===== src/rtl/demux_pkg.sv =====
// Shared widths and channel state encoding for the 1-to-8 word distributor.
package demux_pkg;

  localparam int unsigned DATA_W = 16;
  localparam int unsigned N_CH   = 8;
  localparam int unsigned SEL_W  = 3;
  localparam int unsigned CNT_W  = 8;

  typedef enum logic {
    CH_EMPTY = 1'b0,
    CH_FULL  = 1'b1
  } chan_state_e;

endpackage


===== src/rtl/demux_chan_reg.sv =====
// One-entry holding register: a write fills or refills the slot, and an ack with no write empties it.
module demux_chan_reg
  import demux_pkg::*;
(
  input  logic              clk,
  input  logic              rst_n,
  input  logic              wr_en,
  input  logic [DATA_W-1:0] wr_data,
  input  logic              ack,
  output logic [DATA_W-1:0] data_q,
  output logic              valid_q
);

  chan_state_e       state_q;
  chan_state_e       state_d;
  logic [DATA_W-1:0] data_d;

  // State and data registers
  always_ff @(posedge clk or negedge rst_n) begin
    if (!rst_n) begin
      state_q <= CH_EMPTY;
      data_q  <= '0;
    end else begin
      state_q <= state_d;
      data_q  <= data_d;
    end
  end

  // Write wins over ack, so a same-cycle ack and write leaves the slot full
  always_comb begin
    state_d = state_q;
    if (wr_en) begin
      state_d = CH_FULL;
    end else if (ack && (state_q == CH_FULL)) begin
      state_d = CH_EMPTY;
    end
  end

  // Data is only replaced on a write and is never cleared by an ack
  always_comb begin
    data_d = data_q;
    if (wr_en) begin
      data_d = wr_data;
    end
  end

  assign valid_q = (state_q == CH_FULL);

endmodule


===== src/rtl/demux_behave_1x8_dist.sv =====
// Registered 1-to-8 distributor: steers accepted words into eight holding slots,
// selected either manually or by a round-robin pointer that never skips a stalled slot.
module demux_behave_1x8_dist
  import demux_pkg::*;
(
  input  logic              clk,
  input  logic              rst_n,
  input  logic [DATA_W-1:0] in_data,
  input  logic              in_valid,
  output logic              in_ready,
  input  logic              in_selec1,
  input  logic              in_selec2,
  input  logic              in_selec3,
  input  logic              in_auto,
  output logic [DATA_W-1:0] out_y_1,
  output logic [DATA_W-1:0] out_y_2,
  output logic [DATA_W-1:0] out_y_3,
  output logic [DATA_W-1:0] out_y_4,
  output logic [DATA_W-1:0] out_y_5,
  output logic [DATA_W-1:0] out_y_6,
  output logic [DATA_W-1:0] out_y_7,
  output logic [DATA_W-1:0] out_y_8,
  output logic [N_CH-1:0]   out_valid,
  input  logic [N_CH-1:0]   in_ack,
  output logic [SEL_W-1:0]  out_ptr,
  output logic [CNT_W-1:0]  out_accept_cnt
);

  logic [SEL_W-1:0]  sel_c;
  logic [SEL_W-1:0]  tgt_c;
  logic              accept_c;
  logic [N_CH-1:0]   wr_en_c;
  logic [N_CH-1:0]   valid_q;
  logic [DATA_W-1:0] y_q [N_CH];
  logic [SEL_W-1:0]  ptr_q;
  logic [CNT_W-1:0]  cnt_q;

  assign sel_c    = {in_selec3, in_selec2, in_selec1};
  assign tgt_c    = in_auto ? ptr_q : sel_c;
  // Ready depends only on the target slot, so an ack in the same cycle frees it for refill
  assign in_ready = ~valid_q[tgt_c] | in_ack[tgt_c];
  assign accept_c = in_valid & in_ready;

  always_comb begin
    wr_en_c        = '0;
    wr_en_c[tgt_c] = accept_c;
  end

  for (genvar k = 0; k < N_CH; k++) begin : g_chan
    demux_chan_reg u_chan (
      .clk     (clk),
      .rst_n   (rst_n),
      .wr_en   (wr_en_c[k]),
      .wr_data (in_data),
      .ack     (in_ack[k]),
      .data_q  (y_q[k]),
      .valid_q (valid_q[k])
    );
  end

  // Pointer moves only on an auto-mode accept; counter counts every accept
  always_ff @(posedge clk or negedge rst_n) begin
    if (!rst_n) begin
      ptr_q <= '0;
      cnt_q <= '0;
    end else if (accept_c) begin
      cnt_q <= cnt_q + CNT_W'(1);
      if (in_auto) begin
        ptr_q <= ptr_q + SEL_W'(1);
      end
    end
  end

  assign out_valid      = valid_q;
  assign out_ptr        = ptr_q;
  assign out_accept_cnt = cnt_q;
  assign out_y_1        = y_q[0];
  assign out_y_2        = y_q[1];
  assign out_y_3        = y_q[2];
  assign out_y_4        = y_q[3];
  assign out_y_5        = y_q[4];
  assign out_y_6        = y_q[5];
  assign out_y_7        = y_q[6];
  assign out_y_8        = y_q[7];

endmodule


===== config.mk =====
export PLATFORM = ihp-sg13g2
export DESIGN_NAME = demux_behave_1x8_dist
export DESIGN_NICKNAME = d
export VERILOG_FILES = /design/src/rtl/demux_pkg.sv /design/src/rtl/demux_chan_reg.sv /design/src/rtl/demux_behave_1x8_dist.sv
export SDC_FILE = /design/constraint.sdc
export NUM_CORES = 1
export LEC_CHECK = 0
export ABC_AREA = 0
export BUFFER_PORTS_ARGS = -buffer_cell sg13g2_buf_2
export CAP_MARGIN = 20
export CORE_UTILIZATION = 53
export DETAILED_ROUTE_END_ITERATION = 7
export MAX_ROUTING_LAYER = Metal4
export PLACE_DENSITY = 0.82
export SYNTH_ARGS = -nofsm -noshare
export SYNTH_HDL_FRONTEND = slang
export SYNTH_SLANG_ARGS = --single-unit

===== constraint.sdc =====
create_clock -name clk -period 2.1 [get_ports clk]
set_input_delay 0.315 -clock clk [delete_from_list [all_inputs] [get_ports clk]]
set_output_delay 0.315 -clock clk [all_outputs]
set_load 0.005 [all_outputs]

==> results summary <==
The checks that failed: max-fanout violations. Using the TritonRoute via totals, the vias-per-cell ratio works out to 6.13. The total of flip-flops plus latches after synthesis is approximately 150.

For this design the static power due to leakage is around 0.56 uW. The tightest slew margin relative to the limit is between 80% and 90%. At the pin with the least slew margin, the transition time is between 0.2 and 0.3 ns. The number of cells produced by synthesis came out at just over 400. The end-of-flow core utilization came out at 67.7%.

The synthesized netlist contains 28 unique library cells. The total inserted antenna cells is 0. The terminus of the critical flop-to-flop path is g_chan[2].u_chan.data_q[0]. The total standard cell area after synthesis is between 10000 and 15000 um^2. Among all cell types in the netlist, the one instantiated most often is sg13g2_dfrbpq_1. The average cell area after synthesis is 27.7 um^2.

The post-route antenna net violation count is 0. The setup-violating endpoint count in the final report is 0. After detailed routing, the number of remaining DRC violations is 0. The power per cell area is 847 nW/um^2. The routed design has 24200 um of wire. The congestion estimate from routability-driven global placement came to 0.754.

The routed length on Metal3 came out at roughly 12000 um. The top layer used by detailed routing is Metal4. The number of cell instances on the worst register-to-register path is 10. Of the total power, registers draw between 50% and 60%. No sink is reached through more buffers than the 3 on the longest clock path.

The number of nets in the layout came out at 676. The run finished, with violations left. The maximum vdd drop is 11500 uV.

Static timing analysis puts the maximum clock frequency at just over 500 MHz. The share of synthesized area occupied by flip-flops and latches came out at between 60 and 70%. The largest total area in the synthesized netlist belongs to sg13g2_dfrbpq_1. The fraction of layout cells with a size suffix above 1 is 36.4%. The worst hold path startpoint is in_ack[7]. Setup repair after global routing left no endpoint under its margin. The maximum clock skew at final layout is ~0.0066 ns.

Combinational logic burns between 20% and 30% of the power. The floorplan core area came out at 21000 um^2. The worst setup path is captured at a register. The number of well taps is 0. The number of detailed-routing iterations run before antenna repair is 4.

In this run the clock root is driven by a sg13g2_buf_8. The analysis attributes to net switching a power of 2530 uW. The width of the chip came out at about 180 um.

The initial standard-cell utilization of the core came out at 54.1%. The flip-flop cell with the highest count after synthesis is sg13g2_dfrbpq_1. The chip height is approximately 180 um. The detailed-routed wire length on Metal4 is 519 um. By area the synthesized netlist is led by sg13g2_dfrbpq_1 64%, sg13g2_mux2_1 21%, sg13g2_buf_16 3.2%, sg13g2_buf_8 1.9%, sg13g2_buf_1 1.7%. The number of DRC markers after the initial detailed-route iteration came out at around 160. The number of fill cells in the layout is approximately 860.

The pin count of the biggest net entering global routing is 17. The number of hold-repair buffers added at the cts stage came out at 0. The time the worst path needs with I/O delays and setup is around 2 ns. The total global routing track utilization came out at around 14%. The final count of pins violating max slew is 0.

The detailed-placement wirelength estimate came out at ~18000 um. Of the available clock period, the critical path in the final layout requires between 90 and 100%. The first-pass GRT wire length is between 30000 and 40000 um. TritonCTS built the clock tree. The final-report hold violation count came out at 0. For this run, the number of Yosys warnings is 1. The total negative slack for setup checks came out at 0 ns.

The number of core rows is 38. For this design, the sink count on the clock tree is ~150. ~180 I/O pins were placed. The post-CTS repair timing setup buffer count came out at 0. The portion of synthesized cell area occupied by the leading cell type is a little under two thirds. Summing over every cut layer, the via total after detailed routing is between 4000 and 5000. The net count after synthesis came out at 440. The slack of the worst reg-to-reg path came out at 0.14 ns. The startpoint identified for the worst register-to-register timing path is out_ptr[2].

The detail-routed net length per standard cell came out at 36.9 um. For the worst-skew pair, the clock arrives at the later sink with an insertion delay of between 0.3 and 0.4 ns. The area growth from synthesis to layout came out at 25.3%. The number of buffers created by CTS came out at 49. The max-capacitance violation count is 0. Along the worst path, the maximum fanout reaches 7. The design internal power is approximately 9500 uW. The number of input and output port buffers inserted came out at 178. The Metal2 routed wirelength after detailed routing came out at 12000 um.

The max-fanout violation count came out at 1. The worst setup path is of the register to register kind. The worst stage delay on the critical path is roughly 0.32 ns. Counting stages on the worst path, the most repeated cell is sg13g2_mux2_1. The signal on the critical path passes through mux2_1 -> buf_1 -> mux2_1 -> a22oi_1 -> o21ai_1 -> o21ai_1 -> buf_1 -> and3_1 -> buf_8 -> mux2_1.

The worst hold path passes through 3 cells. After synthesis, the most frequently instantiated cells are 147 x sg13g2_dfrbpq_1, 133 x sg13g2_mux2_1, 26 x sg13g2_buf_1, 19 x sg13g2_nand2b_1, 10 x sg13g2_xnor2_1. The share of total power dissipated in the clock network is a little over a quarter. Clock-pin slew was measured on the worst setup and hold paths at about 0.030 ns. The largest individual stage delay along the critical path comes from the cell sg13g2_and3_1.

The required time at the endpoint of the critical path is 2.34 ns. The arrival time at the worst endpoint is 2.20 ns. The min-delay analysis places its worst path in the category input port to register. The die area came out at around 33000 um^2. The clock tree synthesis step divided the H-tree into 5 levels. The via count of the first global-routing pass was 4530.

Grouping stages by cell kind, the critical path spends the most delay in multiplexers. The critical path contains buffers and inverters numbering 3 combined. The initial antenna violation count is 0.

The worst hold path terminates at g_chan[7].u_chan.valid_q. The global-route congestion overflow total is 0. The net switching fraction of the power is 21.1%.

The sort of element at the start of the critical path is a register.
flip-flops by register name (all words and copies together) (netlist names):
signal	flops
out_accept_cnt	8
g_chan.u_chan.valid_q	8
out_ptr	3
g_chan.u_chan.data_q	128
what timing repair did:
| action | in CTS | in global routing |
|---|---|---|
| gates resized for setup | 0 | 1 |
| hold endpoints to repair | 0 | 0 |
| setup endpoints to repair | 0 | 2 |
worst max path at each step:
stage | to | slack, ns | depth (start not counted) | startpoint
after floorplan | g_chan[0].u_chan.data_q[10] | 0.31 | 12 | in_auto
after global placement | g_chan[6].u_chan.data_q[10] | -0.008 | 11 | in_auto
after detailed placement | g_chan[6].u_chan.data_q[8] | -0.05 | 12 | in_auto
after CTS | g_chan[6].u_chan.data_q[8] | 0.13 | 10 | out_ptr[2]
after global routing | g_chan[2].u_chan.data_q[1] | 0.02 | 10 | out_ptr[2]
final | g_chan[2].u_chan.data_q[0] | 0.14 | 10 | out_ptr[2]
power by group through the flow:
stage	clock network, uW	registers (uW)	logic, uW
final	3270	6230	2520
after global routing	3420	6340	2730
after CTS	3290	6240	2560
after detailed placement	0	6240	2540
after global placement	0	6210	2470
after floorplan	0	6080	1300
per-stage QoR:
| stage | setup slack (ns) | hold slack (ns) | std cells | total power [uW] | area, um^2 |
|---|---|---|---|---|---|
| final | 0.139 | 0.162 | 656 | 12000 | 14200 |
| after global placement | -0.00788 | 0.271 | 594 | 8680 | 12600 |
| after floorplan | 0.309 | 0.268 | 409 | 7380 | 11300 |
| after detailed placement | -0.0467 | 0.275 | 594 | 8780 | 12600 |
| after CTS | 0.133 | 0.149 | 656 | 12100 | 14200 |
| after global routing | 0.0216 | 0.152 | 656 | 12500 | 14200 |
worst min-delay path, stage by stage:
cell and delay [ns]:
sg13g2_buf_2 0.06, sg13g2_nand2b_1 0.07, sg13g2_nand2b_1 0.04
cell type report:
type	instances	area [um^2]	area share [%]
clock inverters	13	70.8	0.498
clock buffers	49	1500	10.6
repair buffers	234	2120	14.9
inverters	2	10.9	0.0767
flip-flops and latches	147	7200	50.7
multi-input cells	211	3290	23.2
per-layer routing:
layer	global-route usage, %	vias up
Metal1	-	2022
Metal2	23.7	1930
Metal3	16.8	69
Metal4	0	0
Metal5	-	-
cells in the final DEF (no fill, tap or decap), drive strengths merged:
cell and count:
nand4 5, o21ai 5, inv 15, a21oi 1
and4 1, nand3 4, and2 3, dfrbpq 147
nand2 5, mux2 133, nor2b 2, nor2 3
a221oi 2, buf 283, or2 1, nand3b 2
and3 8, a21o 1, xnor2 10, a22oi 2
xor2 1, nand2b 19, nor3 1, mux4 2
logic make-up (layout without fill, tap and decap cells):
logic type                Yosys count  in the layout  synth area share, %
muxes                             135            135                 22.0
and+or+nand+nor                    54             54                 4.64
buffers and inverters              51            298                 7.41
AOI/OAI and AO/OA                  11             11                 1.04
xor gates and xnor gates           11             11                 1.41
DFF                               147            147                 63.5
(Power assumes the default switching activity.)
